===== src/rtl/axi4_pkg.sv =====
// Shared AXI4 types and beat-geometry constants for the memory slave front end.
package axi4_pkg;

    typedef enum logic [1:0] {
        FIXED = 2'b00,
        INCR  = 2'b01,
        WRAP  = 2'b10
    } burst_t;

    typedef enum logic [1:0] {
        OKAY   = 2'b00,
        EXOKAY = 2'b01,
        SLVERR = 2'b10,
        DECERR = 2'b11
    } resp_t;

    typedef enum logic [2:0] {
        IDLE,
        WR_DATA,
        WR_RESP,
        RD_MEM,
        RD_CAP,
        RD_DATA
    } state_t;

    localparam int BUS_DATA_WIDTH = 32;
    localparam int BYTES_PER_BEAT = BUS_DATA_WIDTH / 8;
    localparam int ADDR_LSB       = $clog2(BYTES_PER_BEAT);

    function automatic int addr_lsb_for(input int data_width);
        return $clog2(data_width / 8);
    endfunction

endpackage


===== src/rtl/axi4_mem_slave_fsm.sv =====
// AXI4 INCR-burst slave that turns each beat into one single-port memory access.
// One burst in flight; writes win over reads when both address channels are valid.
module axi4_mem_slave_fsm
    import axi4_pkg::*;
#(
    parameter int DATA_WIDTH     = 32,
    parameter int ADDR_WIDTH     = 16,
    parameter int MEMORY_DEPTH   = 1024,
    parameter int MEM_ADDR_WIDTH = $clog2(MEMORY_DEPTH)
) (
    input  logic                      ACLK,
    input  logic                      ARESETn,
    input  logic [ADDR_WIDTH-1:0]     AWADDR,
    input  logic [7:0]                AWLEN,
    input  logic [2:0]                AWSIZE,
    input  logic [1:0]                AWBURST,
    input  logic                      AWVALID,
    output logic                      AWREADY,
    input  logic [DATA_WIDTH-1:0]     WDATA,
    input  logic                      WLAST,
    input  logic                      WVALID,
    output logic                      WREADY,
    output logic [1:0]                BRESP,
    output logic                      BVALID,
    input  logic                      BREADY,
    input  logic [ADDR_WIDTH-1:0]     ARADDR,
    input  logic [7:0]                ARLEN,
    input  logic [2:0]                ARSIZE,
    input  logic [1:0]                ARBURST,
    input  logic                      ARVALID,
    output logic                      ARREADY,
    output logic [DATA_WIDTH-1:0]     RDATA,
    output logic [1:0]                RRESP,
    output logic                      RLAST,
    output logic                      RVALID,
    input  logic                      RREADY,
    output logic                      mem_en,
    output logic                      mem_we,
    output logic [MEM_ADDR_WIDTH-1:0] mem_addr,
    output logic [DATA_WIDTH-1:0]     mem_wdata,
    input  logic [DATA_WIDTH-1:0]     mem_rdata
);

    localparam int                    LSB       = addr_lsb_for(DATA_WIDTH);
    localparam logic [2:0]            BEAT_SIZE = 3'(LSB);
    localparam logic [ADDR_WIDTH-1:0] ADDR_MASK = ADDR_WIDTH'((1 << LSB) - 1);

    state_t                    state;
    logic [MEM_ADDR_WIDTH-1:0] idx;
    logic [7:0]                len;
    logic [7:0]                beat_cnt;
    logic                      err;
    logic                      wlast_err;
    logic                      bvalid_q;
    logic                      rvalid_q;
    logic                      rlast_q;
    resp_t                     bresp_q;
    resp_t                     rresp_q;
    logic [DATA_WIDTH-1:0]     rdata_q;

    logic                  take_wr;
    logic                  take_rd;
    logic                  w_beat;
    logic                  last_beat;
    logic                  wlast_bad;
    logic [ADDR_WIDTH-1:0] a_addr;
    logic [7:0]            a_len;
    logic [2:0]            a_size;
    logic [1:0]            a_burst;
    logic [31:0]           a_end;
    logic                  a_err;

    // AWVALID steers the shared attribute mux because a write always wins the IDLE cycle.
    always_comb begin
        a_addr  = AWVALID ? AWADDR  : ARADDR;
        a_len   = AWVALID ? AWLEN   : ARLEN;
        a_size  = AWVALID ? AWSIZE  : ARSIZE;
        a_burst = AWVALID ? AWBURST : ARBURST;
        a_end   = 32'(a_addr >> LSB) + 32'(a_len);
        a_err   = (a_burst != INCR) || (a_size != BEAT_SIZE) ||
                  ((a_addr & ADDR_MASK) != '0) || (a_end >= 32'(MEMORY_DEPTH));
    end

    assign AWREADY   = ARESETn && (state == IDLE);
    assign ARREADY   = ARESETn && (state == IDLE) && !AWVALID;
    assign WREADY    = ARESETn && (state == WR_DATA);
    assign take_wr   = AWVALID && AWREADY;
    assign take_rd   = ARVALID && ARREADY;
    assign w_beat    = WVALID && WREADY;
    assign last_beat = (beat_cnt == len);
    assign wlast_bad = (WLAST != last_beat);

    assign mem_en    = ARESETn && !err &&
                       (((state == WR_DATA) && WVALID) || (state == RD_MEM));
    assign mem_we    = ARESETn && !err && (state == WR_DATA) && WVALID;
    assign mem_addr  = idx;
    assign mem_wdata = WDATA;

    assign BVALID = ARESETn && bvalid_q;
    assign BRESP  = bresp_q;
    assign RVALID = ARESETn && rvalid_q;
    assign RRESP  = rresp_q;
    assign RLAST  = rlast_q;
    assign RDATA  = rdata_q;

    always_ff @(posedge ACLK) begin
        if (!ARESETn) begin
            state     <= IDLE;
            idx       <= '0;
            len       <= '0;
            beat_cnt  <= '0;
            err       <= 1'b0;
            wlast_err <= 1'b0;
            bvalid_q  <= 1'b0;
            rvalid_q  <= 1'b0;
            rlast_q   <= 1'b0;
            bresp_q   <= OKAY;
            rresp_q   <= OKAY;
            rdata_q   <= '0;
        end else begin
            case (state)
                IDLE: begin
                    if (take_wr || take_rd) begin
                        idx       <= MEM_ADDR_WIDTH'(a_addr >> LSB);
                        len       <= a_len;
                        beat_cnt  <= '0;
                        err       <= a_err;
                        wlast_err <= 1'b0;
                        state     <= take_wr ? WR_DATA : RD_MEM;
                    end
                end
                WR_DATA: begin
                    if (w_beat) begin
                        if (wlast_bad) begin
                            wlast_err <= 1'b1;
                        end
                        // Termination follows the beat count; WLAST only feeds the error.
                        if (last_beat) begin
                            bvalid_q <= 1'b1;
                            bresp_q  <= (err || wlast_err || wlast_bad) ? SLVERR : OKAY;
                            state    <= WR_RESP;
                        end else begin
                            beat_cnt <= beat_cnt + 8'd1;
                            idx      <= idx + 1'b1;
                        end
                    end
                end
                WR_RESP: begin
                    if (BREADY) begin
                        bvalid_q <= 1'b0;
                        bresp_q  <= OKAY;
                        state    <= IDLE;
                    end
                end
                RD_MEM: begin
                    state <= RD_CAP;
                end
                RD_CAP: begin
                    rdata_q  <= err ? '0 : mem_rdata;
                    rresp_q  <= err ? SLVERR : OKAY;
                    rlast_q  <= last_beat;
                    rvalid_q <= 1'b1;
                    state    <= RD_DATA;
                end
                RD_DATA: begin
                    if (RREADY) begin
                        rvalid_q <= 1'b0;
                        rlast_q  <= 1'b0;
                        if (last_beat) begin
                            state <= IDLE;
                        end else begin
                            beat_cnt <= beat_cnt + 8'd1;
                            idx      <= idx + 1'b1;
                            state    <= RD_MEM;
                        end
                    end
                end
                default: begin
                    state <= IDLE;
                end
            endcase
        end
    end

endmodule


===== config.mk =====
export PLATFORM = asap7
export DESIGN_NAME = axi4_mem_slave_fsm
export DESIGN_NICKNAME = d
export VERILOG_FILES = /design/src/rtl/axi4_pkg.sv /design/src/rtl/axi4_mem_slave_fsm.sv
export SDC_FILE = /design/constraint.sdc
export NUM_CORES = 1
export LEC_CHECK = 0
export BUFFER_PORTS_ARGS = -buffer_cell BUFx2_ASAP7_75t_R
export CAP_MARGIN = 5
export CORE_UTILIZATION = 50
export CORNER = TC
export CTS_CLUSTER_SIZE = 14
export DETAILED_ROUTE_END_ITERATION = 12
export GPL_TIMING_DRIVEN = 0
export PLACE_DENSITY = 0.81
export SETUP_SLACK_MARGIN = 30.0
export SYNTH_ARGS = -nofsm -noshare
export SYNTH_HDL_FRONTEND = slang
export SYNTH_SLANG_ARGS = --single-unit

===== constraint.sdc =====
# times in ps, capacitances in fF
create_clock -name ACLK -period 330 [get_ports ACLK]
set_input_delay 16.5 -clock ACLK [delete_from_list [all_inputs] [get_ports ACLK]]
set_output_delay 16.5 -clock ACLK [all_outputs]
set_load 10 [all_outputs]

==> flow_summary.json, run 1 <==
{
  "status": "completed",
  "syn2layout_area_growth_pct": 34.12,
  "cp_data_arrival_time_ps": 360,
  "cts_buffer_depth": 2,
  "powerDensity_nw_per_um2": 12960,
  "cp-start-kind": "flip-flop",
  "ys_seq_area_share_pct": 31.63,
  "maxCapViolCount": 0,
  "async_reset_ff_share_pct": 0,
  "ir_drop_v": 0.006830,
  "wire_per_inst_um": 1.865,
  "syn_inst": 548,
  "cellLeakagePower_nw": 81.54,
  "row_count": 41,
  "worst-path-max-fanout": 7,
  "finalCriticalPeriod_ps": 301.3,
  "drc": 0,
  "vias": 5748,
  "nets": 917,
  "overflow": 0,
  "start_util_pct": 50.91,
  "cp-end-kind": "flip-flop",
  "layout.cells.non_filler": 874,
  "layout_setup_ws_ps": 28.71,
  "cts_tree": "built",
  "setup_viol": 0,
  "cts_root_buf": "BUFx4",
  "p_seq_share_pct": 31.1,
  "post-route-util_pct": 68.28,
  "drv_slew": 0,
  "dieArea_um2": 174.2,
  "die_height_um": 13.20,
  "drt_wl_total_mm": 1.630,
  "ys.flop_type": "DFFHQNx1",
  "die_x_um": 13.20,
  "worst_slew_pin_slew_ps": 67.79,
  "track_usage_pct": 11.19,
  "cts_buffers": 9,
  "dr.pass1.iters": 4,
  "netlist_area_um2": 62.69,
  "finalCritPeriodShare_pct": 91.30,
  "grt_pass1_wl_mm": 2.599,
  "fp.coreArea_um2": 123.1,
  "timing_worst_setup_path_type": "flip-flop to flip-flop",
  "syn_area_per_cell_um2": 0.1144,
  "portBuffers": 180,
  "relSlewSlack_pct": 78.82,
  "rsz0062_at_grt": "true",
  "p_sw_share_pct": 39.96,
  "clk_latency_ps": 63,
  "power.switching_mw": 0.4355,
  "drtIter0Drc": 98,
  "vias_per_cell": 6.577,
  "required_ps": 388,
  "synth_seq_cells": 68,
  "clk_pin_slew_ps": 23,
  "p_clk_share_pct": 18.5,
  "diodes": 0,
  "grt_pass1_vias": 5599,
  "pre_cts_ws_ps": 15.30,
  "fmax_mhz": 3319,
  "fin_skew_ps": 4.234,
  "drive_above_1_share_pct": 57.70,
  "hold_class": "input pin to flip-flop",
  "clkSinkCount": 68,
  "drtAntennaViolNets": 0,
  "p_comb_share_pct": 50.4,
  "ios": 216,
  "hold_viol_final": 0,
  "p_int_mw": 0.6542,
  "dp_cells": 811,
  "yosysWarnings": 1,
  "placed_cell_area_um2": 78.27,
  "cts_htree_levels": 3,
  "dp_hpwl_mm": 1.292,
  "gp_congestion": 0.5713,
  "finalSetupTns_ps": 0,
  "synth.distinct_cells": 37,
  "grt_max_degree": 13,
  "design_area_um2": 84.08
}
## final timing paths
kind | start | to | cells after the start | slack, ps
min | ARLEN[3] | len[3] | 3 | 3
min reg2reg | bvalid_q | bvalid_q | 1 | 62
max reg2reg | state[0] | mem_addr[6] | 9 | 29
max | state[0] | mem_addr[6] | 9 | 29
## registers in the layout, summed over array words and instances, names as in the netlist
signal and cells:
BRESP 1, RDATA 32, RLAST 1, RRESP 1
beat_cnt 8, bvalid_q 1, err 1, len 8
mem_addr 10, rvalid_q 1, state 3, wlast_err 1
## Yosys cell counts (10+ instances only)
library cell	n	area share, %
INVx1	75	5.2
DFFHQNx1	68	32
BUFx2	60	7.0
OA21x2	55	9.0
AND3x1	45	6.3
AND2x2	41	5.7
NOR2x1	39	5.4
AO21x1	34	4.7
OR3x1	17	2.4
XOR2x2	12	3.1
OA211x2	11	2.0
OR2x2	10	1.4
## layout by cell type (no fill, tap or decap), types with 3 or more instances in the layout
| cell type | count |
|---|---|
| AND2x2 | 41 |
| AND3x1 | 44 |
| AND4x1 | 9 |
| AO21x1 | 34 |
| AO221x1 | 5 |
| AO22x1 | 5 |
| AO32x1 | 9 |
| AOI211x1 | 3 |
| BUFx2 | 272 |
| BUFx3 | 14 |
| BUFx4 | 9 |
| BUFx4f | 4 |
| BUFx6f | 4 |
| DFFHQNx1 | 68 |
| INVx1 | 74 |
| NAND2x1 | 8 |
| NOR2x1 | 39 |
| OA211x2 | 11 |
| OA21x2 | 55 |
| OAI21x1 | 3 |
| OR2x2 | 10 |
| OR3x1 | 17 |
| OR4x1 | 6 |
| OR5x1 | 4 |
| XNOR2x2 | 9 |
| XOR2x2 | 12 |
## cell type report
cell class	instances	area (um2)
multi-input combinational	339	34.54
clock buffer	13	1.793
inverter	75	3.295
sequential	68	19.83
clock inverter	3	0.2770
buffer	65	5.016
timing repair buffer	227	16.85
tie	2	0.08748
fill	642	39.06
tap	82	2.391
## worst max-delay path: stages, from the launching register on
cell and delay, ps:
DFFHQNx1 56, BUFx6f 21, AND4x1 32, BUFx6f 18
AO221x1 31, AND3x4 37, NAND2x2 16, BUFx6f 21
OA211x2 30, AO221x1 32
## through the flow
| stage | hold WS (ps) | power, mW |
|---|---|---|
| floorplan | 40.07 | 0.7694 |
| global placement | 57.48 | 0.8585 |
| detailed placement | 57.68 | 0.8638 |
| CTS | 1.657 | 1.083 |
| global route | 0.3847 | 1.120 |
| finish | 2.930 | 1.090 |
## per-layer routing
metal / vias up / GRT usage (%) / routed length (um)
M7: - / 0 / 0
M1: 2280 / - / -
M3: 459 / 21.25 / 739
M2: 2893 / 24.15 / 582
M4: 116 / 4.655 / 206
M5: 0 / 5.084 / 101
M6: 0 / 0 / 0
## cells by family after synthesis
| logic type | count (synthesis) | synth area share [%] |
|---|---|---|
| AO/OA/AOI/OAI | 130 | 22.12 |
| XOR/XNOR | 21 | 5.372 |
| adder cells (fa/ha/maj) | 1 | 0.2093 |
| buffers and inverters | 140 | 13.23 |
| flip-flops | 68 | 31.63 |
| other | 1 | 0.06977 |
| AND/OR/NAND/NOR | 187 | 27.37 |
## power groups by stage
stage / combinational [mW] / sequential (mW) / clock [mW]
after floorplan: 0.423 / 0.346 / 0
after global placement: 0.509 / 0.350 / 0
after detailed placement: 0.514 / 0.350 / 0
after CTS: 0.543 / 0.338 / 0.202
after global routing: 0.569 / 0.341 / 0.210
final: 0.550 / 0.339 / 0.202
## timing repair
action                                  CTS  global route
gates cloned                              0             0
endpoints found under the setup margin   11             7
resized for setup                         3             0
pin swaps                                 4             6
setup buffers                             9             5
hold buffers                             33             0
endpoints found under the hold margin    33             0
No activity file was read; power rests on OpenSTA's default activity.
==> run 2: changes to the inputs <==
--- a/config.mk
+++ b/config.mk
@@ -7,12 +7,13 @@
 export LEC_CHECK = 0
 export BUFFER_PORTS_ARGS = -buffer_cell BUFx2_ASAP7_75t_R
 export CAP_MARGIN = 5
-export CORE_UTILIZATION = 50
+export CORE_UTILIZATION = 51
 export CORNER = TC
+export CTS_BUF_LIST = BUFx8_ASAP7_75t_R
 export CTS_CLUSTER_SIZE = 14
 export DETAILED_ROUTE_END_ITERATION = 12
 export GPL_TIMING_DRIVEN = 0
-export PLACE_DENSITY = 0.81
+export PLACE_DENSITY = 0.83
 export SETUP_SLACK_MARGIN = 30.0
 export SYNTH_ARGS = -nofsm -noshare
 export SYNTH_HDL_FRONTEND = slang
==> flow_summary.json, run 2 (synthesis results as in run 1) <==
{
  "die_height_um": 13.09,
  "layout_setup_ws_ps": 32.41,
  "hold-path-cell-count": 3,
  "p_seq_share_pct": 31.3,
  "overflow": 0,
  "r2r_start": "state[0]",
  "finalCritPeriodShare_pct": 90.18,
  "fmax_mhz": 3360,
  "maxCapViolCount": 0,
  "drive_above_1_share_pct": 56.57,
  "cts_htree_levels": 3,
  "row_count": 40,
  "diodes": 0,
  "drtAntennaViolNets": 0,
  "drc": 0,
  "worst-path-max-fanout": 7,
  "vias_per_cell": 6.612,
  "rsz0062_at_grt": "true",
  "gp_congestion": 0.5697,
  "cts_buffer_depth": 2,
  "cts_tree": "built",
  "track_usage_pct": 11.02,
  "grt_pass1_vias": 5467,
  "cp_data_arrival_time_ps": 345,
  "p_clk_share_pct": 19.1,
  "drv_slew": 0,
  "pre_cts_ws_ps": 16.42,
  "dr.pass1.iters": 4,
  "nets": 895,
  "required_ps": 377,
  "clkSinkCount": 68,
  "ff2ff_setup_slack_ps": 32,
  "cp-start-kind": "flip-flop",
  "finalSetupTns_ps": 0,
  "mostFrequentLayoutCell": "BUFx2",
  "p_int_mw": 0.6603,
  "die_x_um": 13.09,
  "hold_class": "input pin to flip-flop",
  "clk_pin_slew_ps": 15,
  "hold_end": "RDATA[16]",
  "status": "completed",
  "cp-end-kind": "flip-flop",
  "finalCriticalPeriod_ps": 297.6,
  "r2r_end": "mem_addr[6]",
  "fillers": 627,
  "cts_buffers": 9,
  "syn2layout_area_growth_pct": 31.70,
  "whs_ps": 1.486,
  "hp-start": "mem_rdata[16]",
  "fp.coreArea_um2": 119.0,
  "clk_latency_ps": 53,
  "setup_viol": 0,
  "hold_viol_final": 0,
  "p_comb_share_pct": 49.6,
  "design_area_um2": 82.57,
  "vias": 5614,
  "ir_drop_v": 0.007489,
  "final_cell_mix": "BUFx2, INVx1, DFFHQNx1, OA21x2, AND3x1",
  "portBuffers": 180,
  "timing_worst_setup_path_type": "flip-flop to flip-flop",
  "placed_cell_area_um2": 78.21,
  "start_util_pct": 52.70,
  "dp_hpwl_mm": 1.263,
  "dieArea_um2": 171.3,
  "fin_skew_ps": 3.243,
  "grt_max_degree": 12,
  "crit_start": "state[0]",
  "drtIter0Drc": 103,
  "cellLeakagePower_nw": 80.36,
  "drt_wl_total_mm": 1.575,
  "worst_slew_pin_slew_ps": 71.60,
  "grt_pass1_wl_mm": 2.447,
  "cts_root_buf": "BUFx8",
  "p_sw_share_pct": 39.38,
  "powerDensity_nw_per_um2": 13190,
  "power.total_mw": 1.089,
  "r2r_cells": 9,
  "relSlewSlack_pct": 77.63,
  "ios": 216,
  "largest_reg_flops": 32,
  "power.switching_mw": 0.4290,
  "wire_per_inst_um": 1.855
}
-- run 2: timing repair --
item / 4_1_cts / 5_1_grt
hold buffers: 0 / 12
endpoints found under the hold margin: 0 / 12
setup buffers: 11 / 2
pin swaps: 3 / 3
gates resized for setup: 2 / 3
endpoints found under the setup margin: 10 / 22
-- run 2: worst max path at each step --
| stage | end | slack, ps | cells past startpoint |
|---|---|---|---|
| 2_1_floorplan | mem_addr[2] | 30 | 7 |
| 3_3_place_gp | mem_addr[5] | 17 | 7 |
| 3_5_place_dp | mem_addr[5] | 16 | 8 |
| 4_1_cts | mem_addr[6] | 32 | 9 |
| 5_1_grt | mem_addr[6] | 26 | 9 |
| 6_report | mem_addr[6] | 32 | 9 |
-- run 2: area by class of cell --
| cell class | count | area, um2 | share of cell area, % |
|---|---|---|---|
| multi-input combinational | 339 | 34.54 | 41.83 |
| tap | 80 | 2.333 | 2.825 |
| clock inverter | 4 | 0.2916 | 0.3532 |
| timing repair buffer | 205 | 15.21 | 18.42 |
| buffer | 65 | 5.045 | 6.110 |
| sequential | 68 | 19.84 | 24.03 |
| clock buffer | 11 | 1.925 | 2.331 |
| inverter | 75 | 3.295 | 3.991 |
| tie | 2 | 0.08748 | 0.1060 |
-- run 2: per-layer routing --
| layer | vias up | GRT usage (%) | routed length (um) |
|---|---|---|---|
| M1 | 2235 | - | - |
| M2 | 2806 | 24.30 | 545 |
| M3 | 471 | 20.23 | 675 |
| M4 | 102 | 6.373 | 275 |
| M5 | 0 | 3.425 | 78 |
| M6 | 0 | 0 | 0 |
| M7 | - | 0 | 0 |
-- run 2: per-stage QoR --
step / std cells / utilization (%)
final: 849 / 69.40
after global routing: 849 / 69.40
after CTS: 835 / 68.48
after detailed placement: 809 / 65.74
after global placement: 809 / 65.74
after floorplan: 549 / -
-- run 2: critical path, stage by stage (launching register included) --
cell and delay [ps]:
DFFHQNx1 54, BUFx6f 21, AND4x1 32, BUFx6f 18, AO221x1 31, AND3x4 37
NAND2x2 15, BUFx3 22, OA211x2 31, AO221x1 31
-- run 2: power groups by stage --
stage / clock (mW) / combinational, mW / sequential (mW)
2_1_floorplan: 0 / 0.423 / 0.346
3_3_place_gp: 0 / 0.510 / 0.349
3_5_place_dp: 0 / 0.513 / 0.350
4_1_cts: 0.208 / 0.536 / 0.341
5_1_grt: 0.218 / 0.560 / 0.343
6_report: 0.208 / 0.540 / 0.341
==> run 3: changes to the inputs <==
--- a/config.mk
+++ b/config.mk
@@ -13,6 +13,7 @@
 export CTS_CLUSTER_SIZE = 14
 export DETAILED_ROUTE_END_ITERATION = 12
 export GPL_TIMING_DRIVEN = 0
+export MAX_ROUTING_LAYER = M5
 export PLACE_DENSITY = 0.83
 export SETUP_SLACK_MARGIN = 30.0
 export SYNTH_ARGS = -nofsm -noshare
==> flow_summary.json, run 3 (synthesis results as in run 1) <==
{
  "timing_worst_setup_path_type": "flip-flop to flip-flop",
  "dr.pass1.iters": 4,
  "hold_viol_final": 0,
  "drtIter0Drc": 104,
  "wire_per_inst_um": 1.847,
  "fin_skew_ps": 3.565,
  "hold_class": "input pin to flip-flop",
  "power.switching_mw": 0.4289,
  "power.total_mw": 1.089,
  "overflow": 0,
  "p_sw_share_pct": 39.40,
  "grt_pass1_vias": 5469,
  "r2r_cells": 9,
  "track_usage_pct": 14.33,
  "worst-path-max-fanout": 7,
  "pre_cts_ws_ps": 16.36,
  "mostFrequentLayoutCell": "BUFx2",
  "cts_buffers": 9,
  "vias": 5611,
  "drive_above_1_share_pct": 56.34,
  "gp_congestion": 0.6236,
  "drt_wl_total_mm": 1.561,
  "grt_pass1_wl_mm": 2.443,
  "p_clk_share_pct": 19.1,
  "ios": 216,
  "dp_cells": 809,
  "start_util_pct": 52.70,
  "clk_latency_ps": 53,
  "die_x_um": 13.09,
  "cts_htree_levels": 3,
  "nets": 891,
  "drc": 0,
  "ir_drop_v": 0.007399,
  "layout_setup_ws_ps": 31.39,
  "p_seq_share_pct": 31.3,
  "relSlewSlack_pct": 77.56,
  "clk_pin_slew_ps": 15,
  "status": "completed",
  "largest_reg_flops": 32,
  "vias_per_cell": 6.640,
  "layout.cells.non_filler": 845,
  "portBuffers": 180,
  "hold-path-cell-count": 3,
  "cts_tree": "built",
  "cts_buffer_depth": 2,
  "die_height_um": 13.09,
  "diodes": 0,
  "fp.coreArea_um2": 119.0,
  "setup_viol": 0,
  "dieArea_um2": 171.3,
  "cts_root_buf": "BUFx8",
  "fmax_mhz": 3349,
  "worst_slew_pin_slew_ps": 71.82,
  "finalCriticalPeriod_ps": 298.6,
  "drtAntennaViolNets": 0,
  "grt_max_degree": 12,
  "powerDensity_nw_per_um2": 13230,
  "syn2layout_area_growth_pct": 31.23,
  "clkSinkCount": 68,
  "finalCritPeriodShare_pct": 90.49,
  "maxCapViolCount": 0,
  "cp-start-kind": "flip-flop",
  "cp-end-kind": "flip-flop",
  "finalSetupTns_ps": 0,
  "cp_data_arrival_time_ps": 346,
  "drv_slew": 0,
  "p_int_mw": 0.6597,
  "p_comb_share_pct": 49.6,
  "cellLeakagePower_nw": 80.09,
  "row_count": 40,
  "ff2ff_setup_slack_ps": 31,
  "rsz0062_at_grt": "true",
  "post-route-util_pct": 69.15,
  "required_ps": 377,
  "final_cell_mix": "BUFx2, INVx1, DFFHQNx1, OA21x2, AND3x1",
  "dp_hpwl_mm": 1.263
}
==> run 3: changes by cell type in the layout (fill, tap and decap cells not counted) <==
cell and delta:
BUFx2 -4
==> run 3: power by group through the flow <==
stage | registers [mW] | clock network, mW | logic [mW]
after floorplan | 0.346 | 0 | 0.423
after global placement | 0.349 | 0 | 0.510
after detailed placement | 0.350 | 0 | 0.513
after CTS | 0.341 | 0.208 | 0.536
after global routing | 0.343 | 0.218 | 0.559
final | 0.341 | 0.208 | 0.540
==> run 3: timing repair <==
action,in CTS,in global routing
endpoints found under the hold margin,1,7
resized for setup,2,3
pin swaps,3,3
endpoints found under the setup margin,10,22
setup buffers,11,2
hold buffers,1,7
==> run 3: worst max-delay path: stages (launching register included) <==
cell and delay, ps:
DFFHQNx1 54, BUFx6f 21, AND4x1 32, BUFx6f 18
AO221x1 31, AND3x4 37, NAND2x2 15, BUFx3 22
OA211x2 31, AO221x1 31
==> run 3: per-layer routing <==
layer  routed length [um]  vias up  global-route usage [%]  share of wire, %
M1                      -     2227                       -                 -
M2                    581     2834                   25.95                37
M3                    670      457                   20.11                43
M4                    228       93                   4.572                15
M5                     82        0                   3.547               5.3
M6                      0        0                       -                 0
M7                      0        -                       -                 0
==> run 3: final timing paths <==
check | from | to
setup / recovery | state[0] | mem_addr[6]
hold / removal | mem_rdata[8] | RDATA[8]
setup reg to reg | state[0] | mem_addr[6]
hold reg to reg | bvalid_q | bvalid_q
==> run 3: metrics by stage <==
| step | hold WS [ps] | instance area (um2) |
|---|---|---|
| final | 1.584 | 82.27 |
| after global routing | 0.04358 | 82.27 |
| after CTS | 0.06706 | 81.55 |
| after detailed placement | 57.92 | 78.21 |
| after global placement | 57.61 | 78.21 |
| after floorplan | 40.07 | 62.75 |
==> run 3: layout make-up <==
| cell class | instances | area, um2 |
|---|---|---|
| clock inverters | 4 | 0.2916 |
| clock buffers | 11 | 1.925 |
| well taps | 80 | 2.333 |
| flip-flops and latches | 68 | 19.84 |
| inverters | 75 | 3.295 |
| multi-input cells | 339 | 34.54 |
| repair buffers | 201 | 14.92 |
| plain buffers | 65 | 5.045 |
| tie cells | 2 | 0.08748 |
| fillers | 628 | 36.70 |
